===== config.mk =====
export PLATFORM = ihp-sg13g2
export DESIGN_NAME = hop_input_gen
export DESIGN_NICKNAME = d
export VERILOG_FILES = /design/src/rtl/hop_input_gen.sv
export SDC_FILE = /design/constraint.sdc
export NUM_CORES = 1
export LEC_CHECK = 0
export BUFFER_PORTS_ARGS = -buffer_cell sg13g2_buf_2
export CAP_MARGIN = 20
export CELL_PAD_IN_SITES_DETAIL_PLACEMENT = 1
export CELL_PAD_IN_SITES_GLOBAL_PLACEMENT = 1
export CORE_ASPECT_RATIO = 0.8
export CORE_MARGIN = 25
export CORE_UTILIZATION = 40
export DETAILED_ROUTE_END_ITERATION = 8
export HOLD_SLACK_MARGIN = 0.03
export PLACE_DENSITY = 0.77
export SLEW_MARGIN = 20
export SYNTH_ARGS = -nofsm -noshare
export SYNTH_HDL_FRONTEND = slang
export SYNTH_SLANG_ARGS = --single-unit

===== constraint.sdc =====
create_clock -name clk -period 2.28 [get_ports clk]
set_input_delay 0.342 -clock clk [delete_from_list [all_inputs] [get_ports clk]]
set_output_delay 0.342 -clock clk [all_outputs]
set_load 0.005 [all_outputs]

===== src/rtl/hop_input_gen.sv =====
// Hop-kernel input stage: latches the hop context on an accepted hop_tick and forms X..Y2 after a 25-cycle serial mod reduction.
// Optional build macro INTERLACE_SCAN_EN adds the scan_interlace input (X += 16 in PSCAN/ISCAN).
module hop_input_gen #(
  parameter int TRAIN_TICKS = 8192
) (
  input  logic        clk,
  input  logic        rst,
  input  logic        hop_tick,
  input  logic [2:0]  mode,
  input  logic        page_hit,
  input  logic        role_slave,
  input  logic [27:0] addr,
  input  logic [27:0] clkn,
  input  logic [27:0] clke,
  input  logic        afh_en,
  input  logic [6:0]  afh_n,
`ifdef INTERLACE_SCAN_EN
  input  logic        scan_interlace,
`endif
  output logic        busy,
  output logic        hop_valid,
  output logic [4:0]  X,
  output logic [4:0]  A,
  output logic [3:0]  B,
  output logic [4:0]  C,
  output logic [8:0]  D,
  output logic [6:0]  E,
  output logic [6:0]  F,
  output logic [6:0]  Fprime,
  output logic        Y1,
  output logic [5:0]  Y2
);

  // state | meaning
  // IDLE  | waiting for hop_tick, hop context may be sampled
  // CALC  | 25 reducer steps over the sampled clock
  // DONE  | all kernel outputs load, hop_valid pulses next cycle
  typedef enum logic [1:0] {S_IDLE, S_CALC, S_DONE} state_t;

  localparam logic [2:0] MD_PSCAN = 3'd0;
  localparam logic [2:0] MD_PAGE  = 3'd1;
  localparam logic [2:0] MD_MRESP = 3'd2;
  localparam logic [2:0] MD_SRESP = 3'd3;
  localparam logic [2:0] MD_ISCAN = 3'd4;
  localparam logic [2:0] MD_INQ   = 3'd5;
  localparam logic [2:0] MD_IRESP = 3'd6;
  localparam logic [2:0] MD_CONN  = 3'd7;

  localparam int TCW = (TRAIN_TICKS > 2) ? $clog2(TRAIN_TICKS) : 1;
  localparam logic [TCW-1:0] TC_LAST = TCW'(TRAIN_TICKS - 1);

  state_t         state_q, state_d;
  logic [4:0]     step_q;
  logic           accept, load_out;

  logic [2:0]     mode_last;
  logic [27:0]    clke_f, clkn_f;
  logic [4:0]     n_cnt;
  logic [TCW-1:0] tc_q;
  logic           train_b_q;

  logic [2:0]     mode_s;
  logic [27:0]    addr_s, clk_s;
  logic           afh_en_s;
  logic [6:0]     afh_n_s;
  logic [4:0]     n_s, koff_s;
`ifdef INTERLACE_SCAN_EN
  logic           interlace_s;
`endif

  logic [6:0]     r79_q, rn_q;

  logic           mode_chg, page_entry, is_resp, is_page;
  logic [4:0]     n_base;
  logic [TCW-1:0] tc_base;
  logic           train_base;
  logic [27:0]    clke_fz, clkn_fz, clk_pick;
  logic [4:0]     bit_idx;
  logic           shift_bit;

  function automatic logic [6:0] red_step(input logic [6:0] r, input logic b, input logic [6:0] m);
    logic [7:0] t;
    t = {r, b};
    if (t >= {1'b0, m}) t = t - {1'b0, m};
    return t[6:0];
  endfunction

  always_ff @(posedge clk) begin
    if (rst) state_q <= S_IDLE;
    else     state_q <= state_d;
  end

  always_comb begin
    state_d  = state_q;
    accept   = 1'b0;
    load_out = 1'b0;
    busy     = 1'b1;
    case (state_q)
      S_IDLE: begin
        busy = 1'b0;
        if (hop_tick) begin
          accept  = 1'b1;
          state_d = S_CALC;
        end
      end
      S_CALC: if (step_q == 5'd24) state_d = S_DONE;
      S_DONE: begin
        load_out = 1'b1;
        state_d  = S_IDLE;
      end
      default: state_d = S_IDLE;
    endcase
  end

  // Context clears (page_hit, mode change) take effect before the same-cycle tick is sampled.
  always_comb begin
    mode_chg   = (mode != mode_last);
    page_entry = mode_chg && ((mode == MD_PAGE) || (mode == MD_INQ));
    is_resp    = (mode == MD_MRESP) || (mode == MD_SRESP) || (mode == MD_IRESP);
    is_page    = (mode == MD_PAGE) || (mode == MD_INQ);
    n_base     = (page_hit || mode_chg) ? 5'd0 : n_cnt;
    tc_base    = page_entry ? '0 : tc_q;
    train_base = page_entry ? 1'b0 : train_b_q;
    clke_fz    = page_hit ? clke : clke_f;
    clkn_fz    = page_hit ? clkn : clkn_f;
    case (mode)
      MD_PAGE, MD_INQ: clk_pick = clke;
      MD_MRESP:        clk_pick = clke_fz;
      MD_SRESP:        clk_pick = clkn_fz;
      MD_CONN:         clk_pick = role_slave ? clke : clkn;
      default:         clk_pick = clkn;
    endcase
  end

  always_ff @(posedge clk) begin
    if (rst) begin
      mode_last <= 3'd0;
      clke_f    <= 28'd0;
      clkn_f    <= 28'd0;
      n_cnt     <= 5'd0;
      tc_q      <= '0;
      train_b_q <= 1'b0;
      mode_s    <= 3'd0;
      addr_s    <= 28'd0;
      clk_s     <= 28'd0;
      afh_en_s  <= 1'b0;
      afh_n_s   <= 7'd0;
      n_s       <= 5'd0;
      koff_s    <= 5'd24;
`ifdef INTERLACE_SCAN_EN
      interlace_s <= 1'b0;
`endif
    end else begin
      mode_last <= mode;
      if (page_hit) begin
        clke_f <= clke;
        clkn_f <= clkn;
      end
      n_cnt     <= n_base;
      tc_q      <= tc_base;
      train_b_q <= train_base;
      if (accept) begin
        mode_s   <= mode;
        addr_s   <= addr;
        clk_s    <= clk_pick;
        afh_en_s <= afh_en;
        afh_n_s  <= afh_n;
        n_s      <= n_base;
        koff_s   <= train_base ? 5'd8 : 5'd24;
`ifdef INTERLACE_SCAN_EN
        interlace_s <= scan_interlace;
`endif
        if (is_resp) n_cnt <= n_base + 5'd1;
        if (is_page) begin
          if (tc_base == TC_LAST) begin
            tc_q      <= '0;
            train_b_q <= ~train_base;
          end else begin
            tc_q <= tc_base + TCW'(1);
          end
        end
      end
    end
  end

  // Steps 0..20 shift in CLK[27:7] MSB-first; steps 21..24 only double (the *16).
  assign bit_idx   = 5'd27 - step_q;
  assign shift_bit = (step_q < 5'd21) ? clk_s[bit_idx] : 1'b0;

  always_ff @(posedge clk) begin
    if (rst) begin
      step_q <= 5'd0;
      r79_q  <= 7'd0;
      rn_q   <= 7'd0;
    end else if (accept) begin
      step_q <= 5'd0;
      r79_q  <= 7'd0;
      rn_q   <= 7'd0;
    end else if (state_q == S_CALC) begin
      step_q <= step_q + 5'd1;
      r79_q  <= red_step(r79_q, shift_bit, 7'd79);
      rn_q   <= red_step(rn_q, shift_bit, afh_n_s);
    end
  end

  logic       conn_s;
  logic [3:0] page_off;
  logic [4:0] page_x, x_d;
  logic       y1_d;

  always_comb begin
    conn_s   = (mode_s == MD_CONN);
    page_off = {clk_s[4:2], clk_s[0]} - clk_s[15:12];
    page_x   = clk_s[16:12] + koff_s + {1'b0, page_off};
    x_d      = 5'd0;
    y1_d     = 1'b0;
    case (mode_s)
      MD_PSCAN, MD_ISCAN: begin
`ifdef INTERLACE_SCAN_EN
        x_d = clk_s[16:12] + {interlace_s, 4'b0000};
`else
        x_d = clk_s[16:12];
`endif
      end
      MD_PAGE, MD_INQ: begin
        x_d  = page_x;
        y1_d = clk_s[1];
      end
      MD_MRESP: begin
        x_d  = page_x + n_s;
        y1_d = clk_s[1];
      end
      MD_SRESP: begin
        x_d  = clk_s[16:12] + n_s;
        y1_d = clk_s[1];
      end
      MD_IRESP: begin
        x_d  = clk_s[16:12] + n_s;
        y1_d = 1'b1;
      end
      default: begin
        x_d  = clk_s[6:2];
        y1_d = clk_s[1];
      end
    endcase
  end

  always_ff @(posedge clk) begin
    if (rst) begin
      hop_valid <= 1'b0;
      X         <= 5'd0;
      A         <= 5'd0;
      B         <= 4'd0;
      C         <= 5'd0;
      D         <= 9'd0;
      E         <= 7'd0;
      F         <= 7'd0;
      Fprime    <= 7'd0;
      Y1        <= 1'b0;
      Y2        <= 6'd0;
    end else begin
      hop_valid <= load_out;
      if (load_out) begin
        X      <= x_d;
        A      <= addr_s[27:23] ^ (conn_s ? clk_s[25:21] : 5'd0);
        B      <= addr_s[22:19];
        C      <= {addr_s[8], addr_s[6], addr_s[4], addr_s[2], addr_s[0]} ^
                  (conn_s ? clk_s[20:16] : 5'd0);
        D      <= addr_s[18:10] ^ (conn_s ? clk_s[15:7] : 9'd0);
        E      <= {addr_s[13], addr_s[11], addr_s[9], addr_s[7], addr_s[5], addr_s[3], addr_s[1]};
        F      <= conn_s ? r79_q : 7'd0;
        Fprime <= (conn_s && afh_en_s) ? rn_q : 7'd0;
        Y1     <= y1_d;
        Y2     <= {y1_d, 5'b00000};
      end
    end
  end

endmodule


After elaboration in Yosys (flattened, before gate mapping)
Index checks and enable logic that the tools add are counted.
{ "totals": {"reg_bits": 227, "wordCells": 115} }
{ "classes": {"n_addsub": 11, "order_cmp": 4, "n_eq_ne": 20, "mux": 35, "n_bitwise": 4, "reduce_logical": 14} }
{ "op_table": {"columns": ["cell", "count"], "rows": [
  ["$pmux 28 s4", 1],
  ["$mux 28", 3],
  ["$mux 13", 4],
  ["$mux 5", 6],
  ["$mux 7", 4],
  ["$eq 3x3->1 const B", 7],
  ["$pmux 5 s4", 1],
  ["$add 5x5->5", 3],
  ["$add 13x1->13 const B", 1],
  ["$eq 13x13->1 const B", 1],
  ["$eq 3x2->1 const B", 4],
  ["$add 5x1->5 const B", 2],
  ["$mux 1", 10],
  ["$reduce_or 2->1", 5],
  ["$xor 5x5->5", 2],
  ["$mux 9", 1],
  ["$xor 9x9->9", 1],
  ["$ge 8x7->1", 1],
  ["$ge 8x7->1 const B", 1],
  ["$sub 7x7->7", 1],
  ["$sub 7x7->7 const B", 1],
  ["$eq 3x1->1 const B", 2],
  ["$lt 5x6->1 const B", 1],
  ["$add 5x4->5", 1],
  ["other kinds (18)", 24]
]} }

Depth between registers and ports, before layout
Gate-level depths: netlist of run 1.
{ "depth": {"ltp_word": 8, "ltp_mapped": 15} }

Worst setup path before layout of run 1
No wires, ideal clock.
{ "synth_timing": {"path_type": "in2reg", "start": "in mode[0]", "end": "reg train_b_q", "setup_time_ps": 121, "arrival_ps": 1764, "setup_slack_ps": 395, "cell_stages": 12, "n_path_buf": 2, "path_cell_list": "buf_2 nor2b_2 and4_1 buf_2 nand4_1 nor2_1 and4_1 nand3_1 nor2_2 nand3_1 xor2_1 nor2_1"} }
{ "synth_between": {"elab_chain_len": 8} }
{ "synth_rtl": {"columns": ["element", "line_no", "source"], "rows": [
  ["start, declared", "9", "input logic [2:0] mode,"],
  ["$eq 3x1->1 / $eq 3x3->1 (equally long branches)", "118, 120", null],
  ["$logic_or 1x1->1", "118, 120", null],
  ["$logic_and 1x1->1", "118", "page_entry = mode_chg && ((mode == MD_PAGE) || (mode == MD_INQ));"],
  ["$mux 13 / $mux 1 (equally long branches)", "122, 123", null],
  ["$eq 13x13->1 / $not 1->1 (equally long branches)", "175, 177", null],
  ["$mux 1", "175", "if (tc_base == TC_LAST) begin"],
  ["$mux 1", "174", "if (is_page) begin"],
  ["$mux 1 *", "162", "if (accept) begin"],
  ["end signal, assigned", "161", "train_b_q <= train_base;"],
  ["end signal, assigned", "177", "train_b_q <= ~train_base;"],
  ["end, declared", "60", "logic train_b_q;"]
]} }
Mark *: on every way between the ends. The rest lies on a longest branch, timed or not.
A chain may end at the register's enable or synchronous reset.

Worst setup path after layout of run 1
{ "layout_timing": {"start": "reg step_q[1]", "end": "reg rn_q[0]"} }
{ "layout_between": {"elab_chain_len": 6} }
{ "layout_rtl": {"columns": ["element", "line_no", "source"], "rows": [
  ["start, declared", "53", "logic [4:0] step_q;"],
  ["start signal, assigned", "200", "step_q <= step_q + 5'd1;"],
  ["$sub 5x5->5", "187", "assign bit_idx = 5'd27 - step_q;"],
  ["$bmux 1 s5", "188", "assign shift_bit = (step_q < 5'd21) ? clk_s[bit_idx] : 1'b0;"],
  ["$mux 1 (implied by the code)", "188", null],
  ["$mux 1 *", "188", null],
  ["$sub 7x7->7 / $ge 8x7->1 (equally long branches)", "84", "if (t >= {1'b0, m}) t = t - {1'b0, m};"],
  ["$mux 7 *", "84", null],
  ["end signal, assigned", "202", "rn_q <= red_step(rn_q, shift_bit, afh_n_s);"],
  ["end, declared", "71", "logic [6:0] r79_q, rn_q;"]
]} }
Mark *: on every way between the ends. The rest lies on a longest branch, timed or not. The select of a mux whose other input is x is not followed.

==> impl_results.md, run 1 <==
- Die height: 256 microns
- Critical path arrival: 2.31 ns
- Port-buffer cells: 152
- IR drop worst, VDD: 3.92 mV
- Core box area: 52400 sq um
- Maximum clock frequency: 471 MHz
- R2R setup slack: 0.16 ns
- GRT Total Usage: 8.14%
- Required time worst endpoint: 2.46 ns
- Yosys top cell by area: dfrbpq_1
- DRC Markers: 0
- Setup CP Type: register to register
- Commonest non-fill, non-tap cells in the layout: 223 x tiehi, 222 x dfrbpq_1, 180 x nand2_1
- DR WL Metal4: 471 microns
- Commonest non-fill, non-tap cell in the layout: tiehi
- Largest cells by area after synthesis: dfrbpq_1 52%, a21oi_1 6.6%, nand2_1 6.2%
- Final setup fails: 0
- Final Wtd Congestion: 0.527
- Hold_buf cts: 0
- Vias per cell: 5.66
- Final wirelength: 49000 microns
- Pwr Density: 366 nW/um^2
- Initial DRC count: 505
- CTS tree: built
- Syn Area/Cell: 16.7 sq um
- Status: finished clean
- Clock Tree Buf Depth: 3
- NumNets Final: 1804
- Share of layout cells above drive strength 1: 11.9%
- Vias after detailed routing: 9635
- Yosys top cell area share: 51.5%
- Crit path launch type: register
- Final period util: 93.2%
- Worst Setup End Kind: register
- Unique cell type count in the Yosys netlist: 37
- Simple-Gate Fraction of Synth Area: 20.2%
- Clock Skew: 0.0136 ns
- Seq pwr share: 59.2%
- Metal2 wire length: 27200 microns
- Xor and xnor area share after synthesis: 4.04%
- Die width: 307 microns
- Power, Total: 9380 uW
- DR WL/cell: 28.8 microns
- Htree depth: 2
- Gate power share: 7.9%
- Final Hold Viols: 0
- Vias in the first global route: 10700
- Sw Share: 17.6%
- HPWL after DPL: 39400 microns
- Clk Tree Root Cell: buf_8
- Final instance area: 25700 sq um
- Min cycle time layout: 2.12 ns
- Placed cell areas: 24200 sq um
- Synth Instances: 1273
- Metal3 WL: 21400 microns
- Worst Hold Class: input port to register
- Row count: 54
- Num CTS Buffers: 33
- Initial antenna violation count: 0
- Compound-cell area share of the yosys netlist: 12.4%
- Max cap viols: 0
- Synth-to-layout area growth: 21.0%
- Largest family of logic cells by synthesized area: simple AND/OR/NAND/NOR gates
- CP Max Fanout: 8
- Clock transition at the registers of the reported paths: 0.03 ns
- First-pass GRT wire length: 75900 microns
- Mapped Area: 21200 sq um
- Clk network pwr share: 32.9%
- Starting Density: 40.4%
- Mux contribution to synthesized area: 6.63%
- Io pins: 158
- RSZ-0062 raised after global routing: false
- Yosys Warn Count: 1
- Largest net degree at the start of global routing: 9
- P_sw: 1650 uW
- Max-fanout violation count: 0
- Global route overflow: 0
- Worst rel slew slack: 73.1%
- Register bit total from synthesis: 223
- Share of the yosys chip area belonging to registers: 51.5%
- ANT cells: 0
- DIE AREA: 78700 sq um
- Drt first pass iters: 5
- DRT antenna net count: 0
- LEAKAGE: 1.64 uW
- Primary FF master, synth: dfrbpq_1
- Clock sink count: 223
- Max-slew violations: 0
- Worst-Margin Slew: 0.673 ns
- Tap Count: 0
- Skew-Pair Late Insertion Delay: 0.31 ns
- Int Pwr: 7730 uW
==> synth_stat cells (3+ instances only) <==
library cell and number:
nand2b_1 15, buf_1 102, nand2_1 180, xnor2_1 45
mux4_1 4, nand4_1 8, and2_1 95, nor2b_1 15
buf_2 6, a22oi_1 3, a21o_1 4, o21ai_1 59
nor4_1 7, and4_1 9, or3_1 4, nor3_1 40
nor2_1 90, xor2_1 14, or2_1 9, a21oi_1 154
inv_1 28, mux2_1 69, a221oi_1 41, nand3_1 34
dfrbpq_1 223
==> state kept, by name (all words and copies together) (netlist names), 9 cells and up <==
name / count
clk_s: 28
clke_f: 28
tc_q: 13
addr_s: 28
clkn_f: 28
D: 9
==> through the flow <==
stage | hold WS, ns | instances | utilization, % | TNS, ns | setup WS [ns]
floorplan | 0.273 | 1499 | - | 0 | 0.395
global placement | 0.281 | 1663 | 46.2 | 0 | 0.0492
detailed placement | 0.288 | 1663 | 46.2 | -0.130 | -0.0400
CTS | 0.186 | 1699 | 48.9 | 0 | 0.120
global route | 0.182 | 1703 | 48.9 | 0 | 0.0267
finish | 0.213 | 1703 | 48.9 | 0 | 0.156
==> worst max-delay path, cell delays in order (launching register included) <==
cell,delay (ns)
dfrbpq_1,0.26
buf_2,0.15
mux2_1,0.17
mux4_1,0.21
nor4_1,0.15
a221oi_1,0.07
buf_2,0.12
o21ai_1,0.08
and4_1,0.21
or3_1,0.14
o21ai_1,0.09
buf_4,0.11
a221oi_1,0.17
nor3_2,0.07
==> power groups by stage <==
| stage | Clock [uW] | Sequential, uW | Combinational, uW |
|---|---|---|---|
| after CTS | 3120 | 5550 | 726 |
| final | 3090 | 5550 | 744 |
| after detailed placement | 0 | 5600 | 719 |
| after global placement | 0 | 5590 | 702 |
| after global routing | 3250 | 5560 | 833 |
| after floorplan | 0 | 5560 | 521 |
==> path summary, 6_finish.rpt <==
path,from,endpoint,depth (start not counted)
worst min-delay path,addr[5],addr_s[5],3
worst min register to register,addr_s[21],B[2],2
worst max-delay path,step_q[1],rn_q[0],13
worst max register to register,step_q[1],rn_q[0],13
==> cell type report <==
cell class              count  area [sq um]
clock buffers              33          1390
inverters                  28           152
multi-input cells         907          9170
tie cells                 228          1650
fillers                  3594         26800
repair buffers            283          2360
flip-flops and latches    223         10900
clock inverters             1          5.44
==> routing by layer <==
metal,vias up,part of all wire [%],GRT usage [%]
Metal1,5136,-,-
Metal2,4404,55,20.3
Metal3,95,44,12.9
Metal4,0,0.96,0.0491
Metal5,-,0,0
==> cells by family (layout without fill, tap and decap cells) <==
group | count (synthesis) | after routing
compound gates | 262 | 262
xor+xnor | 59 | 59
simple gates | 513 | 513
buf+inv | 141 | 345
flops | 223 | 223
other cells | 2 | 228
mux | 73 | 73
==> timing repair <==
action | CTS | global route
pin swaps | 1 | 2
setup buffers | 2 | 4
gates resized for setup | 0 | 3
setup endpoints to repair | 5 | 6
Note: power is estimated with default switching activity, not from simulation.
==> inputs of run 2 (changes only) <==
--- a/config.mk
+++ b/config.mk
@@ -14,7 +14,7 @@
 export CORE_UTILIZATION = 40
 export DETAILED_ROUTE_END_ITERATION = 8
 export HOLD_SLACK_MARGIN = 0.03
-export PLACE_DENSITY = 0.77
+export PLACE_DENSITY = 0.8
 export SLEW_MARGIN = 20
 export SYNTH_ARGS = -nofsm -noshare
 export SYNTH_HDL_FRONTEND = slang
==> constraint.sdc (replaced) <==
create_clock -name clk -period 1.9 [get_ports clk]
set_input_delay 0.285 -clock clk [delete_from_list [all_inputs] [get_ports clk]]
set_output_delay 0.285 -clock clk [all_outputs]
set_load 0.005 [all_outputs]
==> run 2 against run 1 <==
The flow now finishes with violations (negative setup slack). Largest power group unchanged. Critical path type unchanged. Largest cell class unchanged. Clock-buffer cell count unchanged. Register-to-register slack worse by 0.22 ns. Worst hold slack worse by 0.056 ns.
==> impl_results.md, run 2 (same netlist as run 1, synthesis figures left out) <==
- Status: finished with violations
- Violations in the final reports: negative setup slack
- Gate power share: 8.3%
- Synth-to-layout area growth: 23.0%
- Crit path launch type: register
- Sw Share: 17.6%
- Max-fanout violation count: 0
- Initial antenna violation count: 0
- Final period util: 103%
- Finished Core Util: 49.7%
- Starting Density: 40.4%
- Port-buffer cells: 152
- Setup WS post-layout: -0.0626 ns
- Initial DRC count: 469
- Htree depth: 2
- Share of layout cells above drive strength 1: 12.6%
- Largest net degree at the start of global routing: 9
- Worst Hold Class: input port to register
- Worst-Margin Slew: 0.427 ns
- DRC Markers: 0
- Clk Tree Root Cell: buf_8
- Critical path arrival: 2.15 ns
- Num CTS Buffers: 33
- Max cap viols: 0
- CTS tree: built
- Seq pwr share: 59.0%
- Reg area: 10900 sq um
- Hold_buf cts: 0
- Tap Count: 0
- DR WL/cell: 28.8 microns
- RSZ-0062 raised after global routing: true
- Setup CP Type: register to register
- LEAKAGE: 1.61 uW
- Worst Setup End Kind: register
- Fillcell total: 3617
- IR drop worst, VDD: 7.95 mV
- Clock transition at the registers of the reported paths: 0.03 ns
- Metal2 wire length: 27600 microns
- Vias after detailed routing: 9858
- ANT cells: 0
- Required time worst endpoint: 2.08 ns
- Clock Tree Buf Depth: 3
- Die width: 307 microns
- Commonest non-fill, non-tap cell in the layout: tiehi
- Final wirelength: 50100 microns
- Final setup fails: 6
- Metal3 WL: 21300 microns
- Vias in the first global route: 10800
- Maximum clock frequency: 510 MHz
- Max-slew violations: 0
- CP Max Fanout: 8
- Multi-input logic area: 9250 sq um
- Power, Total: 11300 uW
- Global route overflow: 0
- Io pins: 158
- Non-Filler Instances: 1739
- Clk network pwr share: 32.7%
- Pwr Density: 433 nW/um^2
- Die height: 256 microns
- Clock sink count: 223
- Final Hold Viols: 0
- P_sw: 1990 uW
- Final Wtd Congestion: 0.521
- Row count: 54
- DRT antenna net count: 0
- DIE AREA: 78700 sq um
- Worst rel slew slack: 83.0%
- Skew-Pair Late Insertion Delay: 0.31 ns
- Fin Hold WS: 0.156 ns
- Vias per cell: 5.67
- First-pass GRT wire length: 77000 microns
- GRT Total Usage: 8.28%
- Inst Count DP: 1696
- Int Pwr: 9300 uW
- HPWL after DPL: 40400 microns
- Commonest non-fill, non-tap cells in the layout: 223 x tiehi, 221 x dfrbpq_1, 180 x nand2_1
- Core box area: 52400 sq um
- NumNets Final: 1840
- Min cycle time layout: 1.96 ns
- Clock Skew: 0.0129 ns
- Drt first pass iters: 5
- DR WL Metal4: 1200 microns
## run 2: changes by cell type in the layout (fill, tap and decap cells not counted), moves of 4 or more
cell / change
buf_1: +31
buf_8: +4
nor3_1: -7
nor3_2: +7
## run 2: power groups by stage
stage / clock [uW] / sequential (uW) / combinational, uW
6_report: 3690 / 6660 / 939
5_1_grt: 3910 / 6670 / 1050
4_1_cts: 3750 / 6660 / 921
3_5_place_dp: 0 / 6710 / 895
3_3_place_gp: 0 / 6700 / 871
2_1_floorplan: 0 / 6670 / 625
## run 2: metrics by stage
| step | TNS [ns] | instance area [sq um] | worst slack, ns |
|---|---|---|---|
| 3_5_place_dp | -0.774 | 24500 | -0.147 |
| 3_3_place_gp | -0.180 | 24500 | -0.0424 |
| 4_1_cts | -0.208 | 26000 | -0.0402 |
| 2_1_floorplan | 0 | 22800 | 0.0461 |
| 6_report | -0.247 | 26100 | -0.0626 |
| 5_1_grt | -1.52 | 26100 | -0.217 |
## run 2: area by class of cell
cell class                      count  share of cell area [%]
Multi-Input combinational cell    907                    35.5
Clock inverter                      1                  0.0209
Clock buffer                       33                    5.32
Tie cell                          228                    6.35
Inverter                           28                   0.585
Sequential cell                   223                    41.9
Timing Repair Buffer              319                    10.3
## run 2: worst paths after layout
path	from	end	slack, ns	cells past startpoint
worst max-delay path	step_q[0]	rn_q[0]	-0.06	13
worst min-delay path	addr[24]	addr_s[24]	0.16	3
worst max register to register	step_q[0]	rn_q[0]	-0.06	13
worst min register to register	F[4]	F[4]	0.29	2
## run 2: what timing repair did
item,CTS,global route
setup endpoints to repair,7,15
setup buffers,6,8
cloned,0,0
pin swaps,7,16
gates resized for setup,4,12
## run 2: worst max-delay path, stage by stage (launching register included)
cell and delay [ns]:
dfrbpq_2 0.20, buf_8 0.09, mux4_1 0.22, o21ai_1 0.12
and2_1 0.13, a221oi_1 0.10, buf_2 0.12, o21ai_1 0.09
and4_1 0.22, or3_1 0.14, o21ai_1 0.09, buf_8 0.11
a221oi_1 0.15, nor3_2 0.07
## run 2: per-layer routing
layer	GRT usage [%]	vias up	part of all wire [%]
Metal5	0	-	0.054
Metal4	0.196	4	2.4
Metal3	12.8	170	42
Metal2	21.0	4483	55
Metal1	-	5201	-
